### src/rtl/accel_pkg.sv
// Shared definitions for the CNN accelerator: layer codes, engine indices,
// DRAM region map and the layer sequencer state encoding.
package accel_pkg;

  typedef enum logic [1:0] {
    LT_CONV = 2'd0,
    LT_POOL = 2'd1,
    LT_END  = 2'd2,
    LT_RSVD = 2'd3
  } layer_type_e;

  localparam int unsigned NUM_ENG  = 2;
  localparam int unsigned ENG_CONV = 0;
  localparam int unsigned ENG_POOL = 1;

  localparam int unsigned PARAM_BASE = 0;
  localparam int unsigned OFMAP_BASE = 65536;
  localparam int unsigned IFMAP_BASE = 131072;

  typedef enum logic [2:0] {
    StIdle,
    StFetch,
    StLaunch,
    StRun,
    StDone
  } sched_state_e;

endpackage

### src/rtl/dram_port_mux.sv
// Combinational owner of the single DRAM port: the scheduler's descriptor
// fetch by default, or the selected engine while it holds the grant.
module dram_port_mux
  import accel_pkg::*;
#(
  parameter int unsigned DATA_WIDTH = 32,
  parameter int unsigned ADDR_WIDTH = 18
) (
  input  logic                          sel,
  input  logic                          grant_valid,
  input  logic                          sched_en_rd,
  input  logic [ADDR_WIDTH-1:0]         sched_addr_rd,
  input  logic [NUM_ENG*ADDR_WIDTH-1:0] eng_addr_in,
  input  logic [NUM_ENG*ADDR_WIDTH-1:0] eng_addr_out,
  input  logic [NUM_ENG*DATA_WIDTH-1:0] eng_data_out,
  input  logic [NUM_ENG-1:0]            eng_en_rd,
  input  logic [NUM_ENG-1:0]            eng_en_wr,
  output logic                          dram_en_rd,
  output logic                          dram_en_wr,
  output logic [ADDR_WIDTH-1:0]         dram_addr_rd,
  output logic [ADDR_WIDTH-1:0]         dram_addr_wr,
  output logic [DATA_WIDTH-1:0]         dram_data_out
);

  always_comb begin
    dram_en_rd    = sched_en_rd;
    dram_addr_rd  = sched_addr_rd;
    dram_en_wr    = 1'b0;
    dram_addr_wr  = '0;
    dram_data_out = '0;
    if (grant_valid) begin
      dram_en_rd    = eng_en_rd[sel];
      dram_en_wr    = eng_en_wr[sel];
      dram_addr_rd  = sel ? eng_addr_in[2*ADDR_WIDTH-1:ADDR_WIDTH] : eng_addr_in[ADDR_WIDTH-1:0];
      dram_addr_wr  = sel ? eng_addr_out[2*ADDR_WIDTH-1:ADDR_WIDTH] :
                            eng_addr_out[ADDR_WIDTH-1:0];
      dram_data_out = sel ? eng_data_out[2*DATA_WIDTH-1:DATA_WIDTH] :
                            eng_data_out[DATA_WIDTH-1:0];
    end
  end

endmodule

### src/rtl/layer_sched.sv
// Layer sequencer: fetches one-word descriptors, launches the matching engine
// and waits for its done before moving on; also arbitrates the DRAM port.
module layer_sched
  import accel_pkg::*;
#(
  parameter int unsigned DATA_WIDTH = 32,
  parameter int unsigned ADDR_WIDTH = 18,
  parameter int unsigned MAX_LAYERS = 16,
  parameter int unsigned PROG_BASE  = 0
) (
  input  logic                          clk,
  input  logic                          srst,
  input  logic                          start,
  output logic                          busy,
  output logic                          done,
  output logic                          err,
  input  logic                          dram_valid,
  input  logic [DATA_WIDTH-1:0]         dram_data_in,
  output logic [ADDR_WIDTH-1:0]         dram_addr_rd,
  output logic [ADDR_WIDTH-1:0]         dram_addr_wr,
  output logic [DATA_WIDTH-1:0]         dram_data_out,
  output logic                          dram_en_rd,
  output logic                          dram_en_wr,
  output logic [NUM_ENG-1:0]            eng_enable,
  input  logic [NUM_ENG-1:0]            eng_done,
  input  logic [NUM_ENG*ADDR_WIDTH-1:0] eng_addr_in,
  input  logic [NUM_ENG*ADDR_WIDTH-1:0] eng_addr_out,
  input  logic [NUM_ENG*DATA_WIDTH-1:0] eng_data_out,
  input  logic [NUM_ENG-1:0]            eng_en_rd,
  input  logic [NUM_ENG-1:0]            eng_en_wr
);

  // One extra bit so reaching MAX_LAYERS is visible instead of wrapping.
  localparam int unsigned IDX_W = $clog2(MAX_LAYERS) + 1;

  sched_state_e             state_q, state_d;
  logic         [IDX_W-1:0] idx_q, idx_d;
  layer_type_e              ltype_q, ltype_d;
  logic                     err_q, err_d;

  logic                     sched_en_rd;
  logic [ADDR_WIDTH-1:0]    sched_addr_rd;

  // Only the type field of a descriptor matters here; engines parse the rest.
  logic unused_bits;
  assign unused_bits = ^{dram_data_in[DATA_WIDTH-1:2], ltype_q[1]};

  always_ff @(posedge clk) begin
    if (srst) begin
      state_q <= StIdle;
      idx_q   <= '0;
      ltype_q <= LT_CONV;
      err_q   <= 1'b0;
    end else begin
      state_q <= state_d;
      idx_q   <= idx_d;
      ltype_q <= ltype_d;
      err_q   <= err_d;
    end
  end

  always_comb begin
    state_d = state_q;
    idx_d   = idx_q;
    ltype_d = ltype_q;
    err_d   = err_q;
    unique case (state_q)
      StIdle: begin
        if (start) begin
          idx_d   = '0;
          err_d   = 1'b0;
          state_d = StFetch;
        end
      end
      StFetch: begin
        if (dram_valid) begin
          ltype_d = layer_type_e'(dram_data_in[1:0]);
          unique case (layer_type_e'(dram_data_in[1:0]))
            LT_CONV, LT_POOL: state_d = StLaunch;
            LT_END:           state_d = StDone;
            default: begin
              err_d   = 1'b1;
              state_d = StDone;
            end
          endcase
        end
      end
      StLaunch: state_d = StRun;
      StRun: begin
        if (eng_done[ltype_q[0]]) begin
          idx_d = idx_q + IDX_W'(1);
          if (idx_d == IDX_W'(MAX_LAYERS)) begin
            err_d   = 1'b1;
            state_d = StDone;
          end else begin
            state_d = StFetch;
          end
        end
      end
      StDone:  state_d = StIdle;
      default: state_d = StIdle;
    endcase
  end

  always_comb begin
    busy          = (state_q != StIdle);
    done          = (state_q == StDone);
    err           = err_q;
    eng_enable    = '0;
    sched_en_rd   = (state_q == StFetch);
    sched_addr_rd = '0;
    if (state_q == StLaunch) begin
      eng_enable[ltype_q[0]] = 1'b1;
    end
    if (state_q == StFetch) begin
      sched_addr_rd = ADDR_WIDTH'(PROG_BASE) + ADDR_WIDTH'(idx_q);
    end
  end

  dram_port_mux #(
    .DATA_WIDTH(DATA_WIDTH),
    .ADDR_WIDTH(ADDR_WIDTH)
  ) u_dram_port_mux (
    .sel           (ltype_q[0]),
    .grant_valid   (state_q == StRun),
    .sched_en_rd   (sched_en_rd),
    .sched_addr_rd (sched_addr_rd),
    .eng_addr_in   (eng_addr_in),
    .eng_addr_out  (eng_addr_out),
    .eng_data_out  (eng_data_out),
    .eng_en_rd     (eng_en_rd),
    .eng_en_wr     (eng_en_wr),
    .dram_en_rd    (dram_en_rd),
    .dram_en_wr    (dram_en_wr),
    .dram_addr_rd  (dram_addr_rd),
    .dram_addr_wr  (dram_addr_wr),
    .dram_data_out (dram_data_out)
  );

endmodule
### config.mk
export PLATFORM = ihp-sg13g2
export DESIGN_NAME = layer_sched
export DESIGN_NICKNAME = d
export VERILOG_FILES = /design/src/rtl/accel_pkg.sv /design/src/rtl/dram_port_mux.sv /design/src/rtl/layer_sched.sv
export SDC_FILE = /design/constraint.sdc
export NUM_CORES = 1
export LEC_CHECK = 0
export BUFFER_PORTS_ARGS = -buffer_cell sg13g2_buf_2
export CORE_MARGIN = 30
export CORE_UTILIZATION = 37
export DETAILED_ROUTE_END_ITERATION = 10
export MAX_ROUTING_LAYER = Metal4
export PLACE_DENSITY = 0.81
export SETUP_SLACK_MARGIN = 0.2
export SLEW_MARGIN = 25
export SYNTH_ARGS = -nofsm -noshare
export SYNTH_HDL_FRONTEND = slang
export SYNTH_SLANG_ARGS = --single-unit
### constraint.sdc
create_clock -name clk -period 1.06 [get_ports clk]
set_input_delay 0.106 -clock clk [delete_from_list [all_inputs] [get_ports clk]]
set_output_delay 0.106 -clock clk [all_outputs]
set_load 0.02 [all_outputs]
# Yosys cells after proc, flatten, opt, wreduce, memory -nomap -nowiden
# Index checks and enable logic that the tools add are counted.
[totals] ff_bits=10 input_bits=178 out_inout_bits=75 wordCells=64
[classes] add_sub_neg=1 n_lt_le_gt_ge=2 eq_ne=12 mux=33 reduce_logical=12
[ops] cell="two-way mux 18 bit" count=4
[ops] cell="two-way mux 32 bit" count=2
[ops] cell="two-way mux 3 bit" count=5
[ops] cell="two-way mux 5 bit" count=3
[ops] cell="two-way mux 1 bit" count=14
[ops] cell="one-hot mux 3 bit (4 select lines)" count=1
[ops] cell="inequality test 2 bit (second input constant)" count=5
[ops] cell="one-hot mux 5 bit (2 select lines)" count=1
[ops] cell="equality test 3 x 2 -> 1 bit (second input constant)" count=2
[ops] cell="AND reduction 3 bit" count=2
[ops] cell="AND reduction 6 bit" count=1
[ops] cell="nonzero test 3 bit" count=2
[ops] cell="adder 5 x 1 -> 5 bit (second input constant)" count=1
[ops] cell="equality test 5 bit (second input constant)" count=1
[ops] cell="equality test 3 x 1 -> 1 bit (second input constant)" count=1
[ops] cell="equality test 3 bit (second input constant)" count=1
[ops] cell="zero test 3 bit" count=1
[ops] cell="one-hot mux 1 bit (3 select lines)" count=1
[ops] cell="OR reduction 3 bit" count=1
[ops] cell="equality test 2 x 1 -> 1 bit (second input constant)" count=1
[ops] cell="equality test 2 bit (second input constant)" count=1
[ops] cell="zero test 2 bit" count=1
[ops] cell="less-than comparator 1 x 2 -> 1 bit (second input constant)" count=1
[ops] cell="two-way mux 2 bit" count=1
[ops] cell="6 further kinds" count=6

# Logic depth before layout (Yosys ltp)
# Gate-level depths: netlist of the first run.
[logic_depth] ltp_word=5 depth_mapped=6 depth_no_buf=4

# By module
# A second synthesis of the first run with hierarchy kept.
[hier_totals] hier_cells=246 hier_area_um2=3699.5
[by_module_without_submodules] module="dram_port_mux" n_inst=1 cells_each=156 area_per_inst_um2=2407.7 seq_area_each_um2=0.0
[by_module_without_submodules] module="layer_sched" n_inst=1 cells_each=90 area_per_inst_um2=1291.8 seq_area_each_um2=489.9

# Worst setup path after synthesis of the first run
# OpenSTA, ideal clock, no wires.
[synth_timing] path_kind="register to output" start="reg state_q[0]" end="out dram_addr_rd[10]" arrival_ps=785 required_ps=954 path_slack_ps=169 path_stages_with_launch=7 n_path_buf=4 cell_sequence="dfrbpq_1 buf_8 nand3b_1 buf_4 buf_4 buf_2 a21oi_1"
[synth_between] elab_chain_cells=2
[synth_rtl] item="from (decl)" line="layer_sched.sv:36" rtl="sched_state_e state_q, state_d;"
[synth_rtl] item="from (signal assigned)" line="layer_sched.sv:50" rtl="state_q <= StIdle;"
[synth_rtl] item="from (signal assigned)" line="layer_sched.sv:55" rtl="state_q <= state_d;"
[synth_rtl] item="equality test 3 x 2 -> 1 bit" line="layer_sched.sv:125" rtl=".grant_valid (state_q == StRun),"
[synth_rtl] item="two-way mux 18 bit" line="dram_port_mux.sv:31" rtl="if (grant_valid) begin"
[synth_rtl] item="to (decl)" line="layer_sched.sv:19" rtl="output logic [ADDR_WIDTH-1:0] dram_addr_rd,"
# No other way between the ends.

# Worst setup path in the final report of the first run
[layout_timing] start="reg ltype_q[0]" end="out dram_addr_rd[14]"
[layout_between] elab_chain_cells=2
[layout_rtl] item="from (decl)" line="layer_sched.sv:38" rtl="layer_type_e ltype_q, ltype_d;"
[layout_rtl] item="from (signal assigned)" line="layer_sched.sv:57" rtl="ltype_q <= ltype_d;"
[layout_rtl] item="two-way mux 18 bit" line="dram_port_mux.sv:34" rtl="dram_addr_rd = sel ? eng_addr_in[2*ADDR_WIDTH-1:ADDR_WIDTH] : eng_addr_in[ADDR_WIDTH-1:0];"
[layout_rtl] item="two-way mux 18 bit" line="dram_port_mux.sv:31"
# No other way between the ends.

==> flow_metrics.tcl, run 1 <==
set metrics [dict create \
    status "complete, but fails checks" \
    violations "setup timing" \
    multi_input_area_um2 2780 \
    dr_wl_metal3_mm 8.29 \
    vias 3320 \
    synthCells 327 \
    reg2reg_slack_ns 0.02 \
    startpoint_type "register" \
    portBuffers 222 \
    hpwl_mm 14.8 \
    dieArea_um2 24000 \
    synth_top_area_frac 0.188 \
    metal4_length_um 684 \
    cts_buffers 3 \
    yosysUniqueCellTypes 28 \
    end_kind "primary output" \
    hold_viol_final 0 \
    fin_area_um2 7160 \
    dieHeight_um 155 \
    grt-ovfl-total 0 \
    clk_latency_ns 0.17 \
    powerDensity_nw_per_um2 215 \
    fin_crit_sh 1.06 \
    rows 25 \
    dpl.cell_count 583 \
    peakVddDrop_mv 6.05 \
    hold_buffers 0 \
    finalCriticalPeriod_ns 1.12 \
    clockBufferDepth 2 \
    cap_violations 0 \
    nets 790 \
    wl_per_cell_um 31.3 \
    clock_skew_ns 0.00141 \
    drive_gt1_frac 0.562 \
    p_int_mw 1.10 \
    gp_congestion 0.820 \
    synth_seq_cells 10 \
    min_from "start" \
    grtUsageTotal 0.131 \
    clk_pin_slew_ns 0.04 \
    power_mw 1.54 \
    yosys_warnings 1 \
    ff_latch_area_um2 495 \
    coreArea_um2 8890 \
    place_area_um2 5540 \
    worst_ep_arrival_time_ns 1.02 \
    grt_pass1_vias 3082 \
    syn_avg_cell_area_um2 10.2 \
    yosysSeqAreaShare 0.147 \
    crit_type "reg -> out" \
    required_ns 0.95 \
    routed_via_density 5.44 \
    p_seq_frac 0.348 \
    grt_start_max_net_pins 9 \
    clock_power_share 0.122 \
    finalWorstSetupSlack_ns -0.0612 \
    fmax_mhz 892 \
    maxSlewViolCount 0 \
    rsz0062_at_grt "true" \
    ant_nets 0 \
    max_slew.worst_pin.slew_ns 0.129 \
    max_slew_margin 0.948 \
    power.switching_mw 0.438 \
    synth_area_um2 3320 \
    root_buffer "buf_4" \
    pre_cts_ws_ns 0.0371 \
    synth_area_leaders "a21oi_1 (19%), nand2b_1 (19%), nand2_1 (16%)" \
    dieWidth_um 155 \
    sw_frac_of_total 0.285 \
    antenna_found_initial 0 \
    startpoint "ltype_q[0]" \
    synth_top_cell_by_area "a21oi_1" \
    cts.sinks 10 \
    grt_pass1_wl_mm 24.4 \
    cts_tree "done" \
    start_util 0.374 \
    drt_iter0_markers 271 \
    p_leak_nw 197 \
    cp_max_fo 7 \
    combPwrFrac 0.530 \
    pin_count 253 \
    reg2reg_from "state_q[2]" \
    hold_slack_ns 0.113 \
    wl_mm 19.1 \
    drc 0 \
    fillers 374 \
    first_pass_iters 4 \
    n_antenna_cell 0 \
    drv_fanout 0 \
    tap_cells 0 \
    wirelength_metal2_mm 10.1 \
    area_growth_syn_to_layout_pct 116 \
    setup_viol 17 \
    min_path_type "in -> reg" \
    fin_cells 610 \
    cts_htree_levels 1 \
]
cell families (layout without fill, tap and decap cells):
| family | count (synthesis) | count (layout) | share of synthesized area |
|---|---|---|---|
| AND/OR/NAND/NOR | 185 | 185 | 0.469 |
| AO/OA/AOI/OAI | 84 | 84 | 0.235 |
| buffers and inverters | 39 | 313 | 0.103 |
| flip-flops | 10 | 10 | 0.147 |
| multiplexers | 8 | 8 | 0.0437 |
| other | 1 | 10 | 0.00218 |
power by group through the flow:
stage	registers (mW)	clock network [mW]	logic, mW
2_1_floorplan	0.540	0	0.289
3_3_place_gp	0.537	0	0.554
3_5_place_dp	0.537	0	0.570
4_1_cts	0.533	0.188	0.690
5_1_grt	0.534	0.203	0.864
6_report	0.534	0.188	0.814
cells in the mapped netlist:
library cell  count
nor2b_1           4
nand2_1          71
nor4_1            1
buf_4             2
a21o_1            1
nand2b_2          1
buf_1            17
and2_1            2
mux2_1            8
nand4_1           2
a21oi_1          69
and4_1            1
o21ai_1           9
a22oi_1           3
tiehi             1
a221oi_1          2
buf_8             3
nor2b_2           1
or3_1             1
nand3_1           2
nand3b_1          1
inv_1            10
nor3_1           14
nor2_1           14
nand2b_1         68
dfrbpq_1         10
and3_1            2
buf_2             7
final timing paths:
check | end | cells after the start
max reg2reg | err | 7
max | dram_addr_rd[14] | 6
min reg2reg | err | 2
min | err | 2
state kept, by name, indices dropped and copies added (netlist names):
register	flops
idx_q	5
state_q	3
err	1
ltype_q	1
final cells by class:
type / instances / area share
timing repair buffer: 300 / 0.516
inverter: 10 / 0.0101
tie: 10 / 0.0101
sequential: 10 / 0.0691
multi-input combinational: 277 / 0.389
clock buffer: 3 / 0.00608
through the flow:
stage,util,TNS (ns)
2_1_floorplan,-,0
3_3_place_gp,0.623,0
3_5_place_dp,0.623,0
4_1_cts,0.729,-0.0547
5_1_grt,0.806,-3.62
6_report,0.806,-0.394
timing repair:
action / 4_1_cts / 5_1_grt
resized for setup: 111 / 79
setup buffers: 10 / 14
pin swaps: 9 / 18
endpoints found under the setup margin: 84 / 84
cells in the final DEF, fill, tap and decap left out, types with 2 or more instances in the layout:
cell type  count
nand3_1        2
buf_2        210
nand2b_1      68
buf_16         3
nor3_1         3
nor2_1         9
nor2_2         5
buf_8         60
a221oi_1       2
buf_4          9
a21oi_2       33
dfrbpq_1       7
a22oi_1        3
buf_1         21
tiehi         10
dfrbpq_2       3
nand4_1        2
o21ai_1        9
nand2_2        2
and2_1         2
nand2_1       69
a21oi_1       36
mux2_1         7
nor2b_1        4
inv_1          8
nor3_2        11
metal layers:
metal   vias to the layer above  global-route usage  part of all wire
Metal3                      128               0.146              0.43
Metal4                        0                   0             0.036
Metal1                     1645                   -                 -
Metal2                     1547               0.241              0.53
Metal5                        -                   -                 0
worst max-delay path, stage by stage (launching register included):
cell and delay (ns):
dfrbpq_2 0.21, buf_8 0.10, buf_4 0.11, buf_1 0.10, nand2_1 0.11, a21oi_2 0.12, buf_8 0.10
Power figures use the tool's default switching activity.
==> run 2, diff against run 1 <==
Settings changed: ABC_AREA from default to 1, CORE_UTILIZATION 37 to 35, PLACE_DENSITY 0.81 to 0.79.
==> run 2 against run 1 <==
  * The flow still finishes with violations (setup timing)
  * Sequential cell count unchanged
  * Combinational power up 41%
  * Maximum frequency down 8.0%
  * Clock skew up 0.00094 ns
  * Via count down 2.3%
  * Design area down 7.3%
  * Core utilization down 2.3 points
  * Critical path depth up 2
  * Synthesized area down 7.1%
  * Synthesized cell count up 1.8%
==> flow_metrics.tcl, run 2 <==
set metrics [dict create \
    status "complete, but fails checks" \
    violations "setup timing" \
    start_util 0.364 \
    cp_max_fo 8 \
    max_slew_margin 0.926 \
    clk_latency_ns 0.17 \
    crit_chain "inv_4, nand2_2, nor2_2, inv_4, buf_8, buf_4, a21oi_1, buf_2" \
    grt-ovfl-total 0 \
    fmax_mhz 820 \
    wl_mm 18.2 \
    synth_area_leaders "nand2_1 (37%), a21oi_1 (24%), dfrbpq_1 (16%)" \
    worst_ep_arrival_time_ns 1.11 \
    end_kind "primary output" \
    routed_via_density 5.29 \
    peakVddDrop_mv 6.31 \
    clockBufferDepth 2 \
    cts_buffers 3 \
    gp_congestion 0.830 \
    largest_reg_flops 5 \
    rsz0062_at_grt "true" \
    root_buffer "buf_4" \
    drt_iter0_markers 212 \
    pin_count 253 \
    hold_buffers 0 \
    hpwl_mm 14.9 \
    ff_latch_area_um2 497 \
    grt_pass1_vias 2867 \
    setup_viol 75 \
    layout_commonest_cell "buf_2" \
    yosys_warnings 1 \
    p_leak_nw 192 \
    dieArea_um2 23700 \
    cts_htree_levels 1 \
    grtUsageTotal 0.126 \
    crit_path_max_incr_delay_ns 0.20 \
    synth_top_area_frac 0.374 \
    cts_tree "done" \
    ant_nets 0 \
    vias 3244 \
    coreArea_um2 8490 \
    maxSlewViolCount 0 \
    hold_viol_final 0 \
    tap_cells 0 \
    grt_start_max_net_pins 9 \
    post-synth-top-count-cell "nand2_1" \
    yosysSeqAreaShare 0.159 \
    grt_pass1_wl_mm 23.2 \
    cpLargestDelayFamily "buffers and inverters" \
    drv_fanout 0 \
    clk_pin_slew_ns 0.05 \
    fin_crit_sh 1.15 \
    powerDensity_nw_per_um2 292 \
    max_slew.worst_pin.slew_ns 0.185 \
    crit_type "reg -> out" \
    pre_cts_ws_ns 0.0273 \
    area_growth_syn_to_layout_pct 115 \
    clock_skew_ns 0.00236 \
    drive_gt1_frac 0.555 \
    drc 0 \
    required_ns 0.95 \
    cap_violations 0 \
    synth_area_um2 3090 \
    dieWidth_um 154 \
    wl_per_cell_um 29.7 \
    fillers 369 \
    synth_common_cells "nand2_1 (159), a21oi_1 (80), buf_1 (18)" \
    yosysUniqueCellTypes 23 \
    top_register "idx_q" \
    n_antenna_cell 0 \
    reg.largest.list "idx_q x5, state_q x3" \
    startpoint_type "register" \
    portBuffers 222 \
    synth_seq_cells 10 \
    hold_slack_ns 0.108 \
    min_path_type "in -> reg" \
    cts.sinks 10 \
    multi_input_area_um2 2610 \
    rows 24 \
    ys.flop_type "dfrbpq_1" \
    first_pass_iters 5 \
    synthCells 333 \
    slowest_stage "dfrbpq_2" \
    crit_top_cell "inv_4" \
    nets 792 \
    final_cell_mix "buf_2 (210), nand2_1 (153), buf_8 (48), a21oi_2 (44), a21oi_1 (36)" \
    synth_top_cell_by_area "nand2_1" \
    path_buf_inv 5 \
    finalWorstSetupSlack_ns -0.159 \
    finalCriticalPeriod_ns 1.22 \
    dieHeight_um 154 \
    antenna_found_initial 0 \
    syn_avg_cell_area_um2 9.27 \
]
-- run 2: changes by cell type after synthesis, moves of 5 or more --
cell	before	now
nand2_1	71	159
nand2b_1	68	6
nor3_1	14	2
a21oi_1	69	80
mux2_1	8	0
nor2_1	14	9
-- run 2: final timing paths --
check / cells past startpoint / slack, ns / from / end
min reg2reg: 2 / 0.29 / err / err
max: 8 / -0.16 / state_q[2] / dram_addr_wr[2]
max reg2reg: 13 / -0.15 / state_q[2] / idx_q[2]
min: 2 / 0.11 / srst / state_q[1]
-- run 2: cell type report --
cell class,instances,area share
inverters,12,0.0126
clock buffers,4,0.00765
flip-flops and latches,10,0.0748
repair buffers,290,0.501
tie cells,10,0.0109
multi-input cells,287,0.393
-- run 2: metrics by stage --
stage          utilization  power, mW  std cells  TNS, ns  cell area (um^2)
6_report             0.782       1.94        613    -6.17              6640
2_1_floorplan            -       1.06        342        0              3270
3_5_place_dp         0.641       1.45        588        0              5450
3_3_place_gp         0.641       1.43        588        0              5450
4_1_cts              0.732       1.81        607    -1.65              6220
5_1_grt              0.782       2.04        613   -11.20              6640
-- run 2: logic make-up (layout without fill, tap and decap cells) --
| kind of cell | after synthesis | count (layout) | share of synthesized area |
|---|---|---|---|
| AND/OR/NAND/NOR | 192 | 192 | 0.472 |
| AO/OA/AOI/OAI | 94 | 94 | 0.277 |
| buffers and inverters | 35 | 306 | 0.0852 |
| flip-flops | 10 | 10 | 0.159 |
| other | 1 | 10 | 0.00235 |
| XOR/XNOR | 1 | 1 | 0.00470 |
-- run 2: layer usage --
layer   up-vias  global-route usage  routed length (um)
Metal1     1629                   -                   -
Metal2     1497               0.239                9930
Metal3      118               0.134                7570
Metal4        0             0.00153                 679
Metal5        -                   -                   0
-- run 2: timing repair --
action | 4_1_cts | 5_1_grt
setup buffers | 15 | 6
gates cloned | 0 | 0
resized for setup | 87 | 49
pin swaps | 16 | 14
setup endpoints to repair | 82 | 84
-- run 2: power by group --
part | total (mW) | switching, mW | internal [mW]
combinational | 1.15 | 0.607 | 0.540
clock | 0.211 | 0.0960 | 0.115
sequential | 0.580 | 0.0195 | 0.561
==> run 3, diff against run 2 <==
Settings changed: CELL_PAD_IN_SITES_DETAIL_PLACEMENT from default to 0, CELL_PAD_IN_SITES_GLOBAL_PLACEMENT from default to 1, CORE_UTILIZATION 35 to 21, PLACE_DENSITY 0.79 to 0.8.
==> run 3 against run 2 <==
  * The flow still finishes with violations (setup timing)
  * Global-route usage is 3.1 points lower
  * Clock power fell by 3%
  * Hold slack improved by 0.0085 ns
  * Sequential power grew 1%
  * Routed wire length is 0.59% higher
  * Power up 4.6%
  * Clock-buffer cell count did not move
  * Final cell count is 0.82% lower
  * Sequential cell count is the same
==> flow_metrics.tcl, run 3 (synthesized netlist as in run 2, its figures left out) <==
set metrics [dict create \
    sw_frac_of_total 0.356 \
    crit_type "reg -> out" \
    dieArea_um2 32900 \
    p_seq_frac 0.290 \
    power_mw 2.03 \
    grt_start_max_net_pins 9 \
    area_growth_syn_to_layout_pct 119 \
    cts_tree "done" \
    fin_crit_sh 1.05 \
    setup_viol 60 \
    violations "setup timing" \
    hpwl_mm 15.7 \
    combPwrFrac 0.610 \
    maxSlewViolCount 0 \
    fin_area_um2 6760 \
    dieHeight_um 181 \
    worst_ep_arrival_time_ns 1.01 \
    root_buffer "buf_4" \
    routed_via_density 5.13 \
    pin_count 253 \
    first_pass_iters 4 \
    hold_viol_final 0 \
    start_util 0.211 \
    drive_gt1_frac 0.574 \
    clk_pin_slew_ns 0.04 \
    wl_per_cell_um 30.1 \
    status "complete, but fails checks" \
    fin_cells 608 \
    hold_slack_ns 0.116 \
    drc 0 \
    clock_power_share 0.101 \
    p_leak_nw 551 \
    coreArea_um2 14600 \
    fmax_mhz 899 \
    grtUsageTotal 0.0953 \
    cts_htree_levels 1 \
    rsz0062_at_grt "true" \
    dieWidth_um 181 \
    cap_violations 0 \
    end_kind "primary output" \
    cts_buffers 3 \
    grt-ovfl-total 0 \
    clk_latency_ns 0.17 \
    n_antenna_cell 0 \
    final_cell_mix "buf_2 (206), nand2_1 (145), buf_8 (58), a21oi_2 (42), a21oi_1 (38)" \
    ant_nets 0 \
    antenna_found_initial 0 \
    portBuffers 222 \
    clockBufferDepth 2 \
    largest_reg_flops 5 \
    tap_cells 0 \
    top_register "idx_q" \
    cts.sinks 10 \
    drt_iter0_markers 149 \
    power.switching_mw 0.722 \
    reg.largest.list "idx_q x5, state_q x3" \
    required_ns 0.95 \
    gp_congestion 0.820 \
    nets 787 \
    clock_skew_ns 0.000396 \
    cp_max_fo 7 \
    finalCriticalPeriod_ns 1.11 \
    grt_pass1_vias 3103 \
    wl_mm 18.3 \
    drv_fanout 0 \
    dpl.cell_count 585 \
    layout_commonest_cell "buf_2" \
    place_area_um2 5540 \
    startpoint_type "register" \
    finalWorstSetupSlack_ns -0.0522 \
    max_slew.worst_pin.slew_ns 0.144 \
    vias 3116 \
    powerDensity_nw_per_um2 300 \
    grt_pass1_wl_mm 24.9 \
    max_slew_margin 0.942 \
    rows 32 \
    peakVddDrop_mv 7.12 \
    p_int_mw 1.30 \
    min_path_type "in -> reg" \
    pre_cts_ws_ns 0.0271 \
]
run 3: timing repair:
action / CTS / global route
cloned: 0 / 0
pin swaps: 14 / 12
endpoints found under the setup margin: 81 / 84
setup buffers: 15 / 4
gates resized for setup: 112 / 30
hold buffers: 0 / 0
run 3: through the flow:
step	utilization	TNS, ns
final	0.462	-1.32
after global routing	0.462	-5.49
after CTS	0.444	-0.950
after detailed placement	0.378	0
after global placement	0.378	0
after floorplan	-	0
run 3: final timing paths:
kind	start	to	slack, ns	cells after the start
worst max-delay path	ltype_q[0]	dram_data_out[1]	-0.05	6
worst min-delay path	srst	idx_q[3]	0.12	2
worst max register to register	state_q[2]	idx_q[2]	0	11
worst min register to register	err	err	0.29	2
run 3: worst max-delay path, stage by stage, from the launching register on:
cell and delay (ns):
dfrbpq_2 0.25, buf_8 0.11, buf_8 0.08, buf_4 0.10, nand2_1 0.07, a21oi_1 0.10
buf_2 0.13
run 3: routing by layer:
| metal | vias up | GRT usage | routed length, um |
|---|---|---|---|
| Metal1 | 1619 | - | - |
| Metal2 | 1440 | 0.175 | 10300 |
| Metal3 | 57 | 0.107 | 7720 |
| Metal4 | 0 | 0 | 238 |
| Metal5 | - | - | 0 |
run 3: final cells by class:
cell class	count	area (um^2)
Timing Repair Buffer	285	3420
Sequential cell	10	497
Fill cell	945	7880
Clock buffer	4	50.8
Inverter	12	90.7
Tie cell	10	72.6
Multi-Input combinational cell	287	2630
run 3: power groups by stage:
| stage | Clock (mW) | Combinational [mW] | Sequential, mW |
|---|---|---|---|
| after floorplan | 0 | 0.475 | 0.587 |
| final | 0.204 | 1.24 | 0.587 |
| after global routing | 0.220 | 1.34 | 0.590 |
| after CTS | 0.211 | 1.16 | 0.586 |
| after global placement | 0 | 0.910 | 0.590 |
| after detailed placement | 0 | 0.924 | 0.590 |
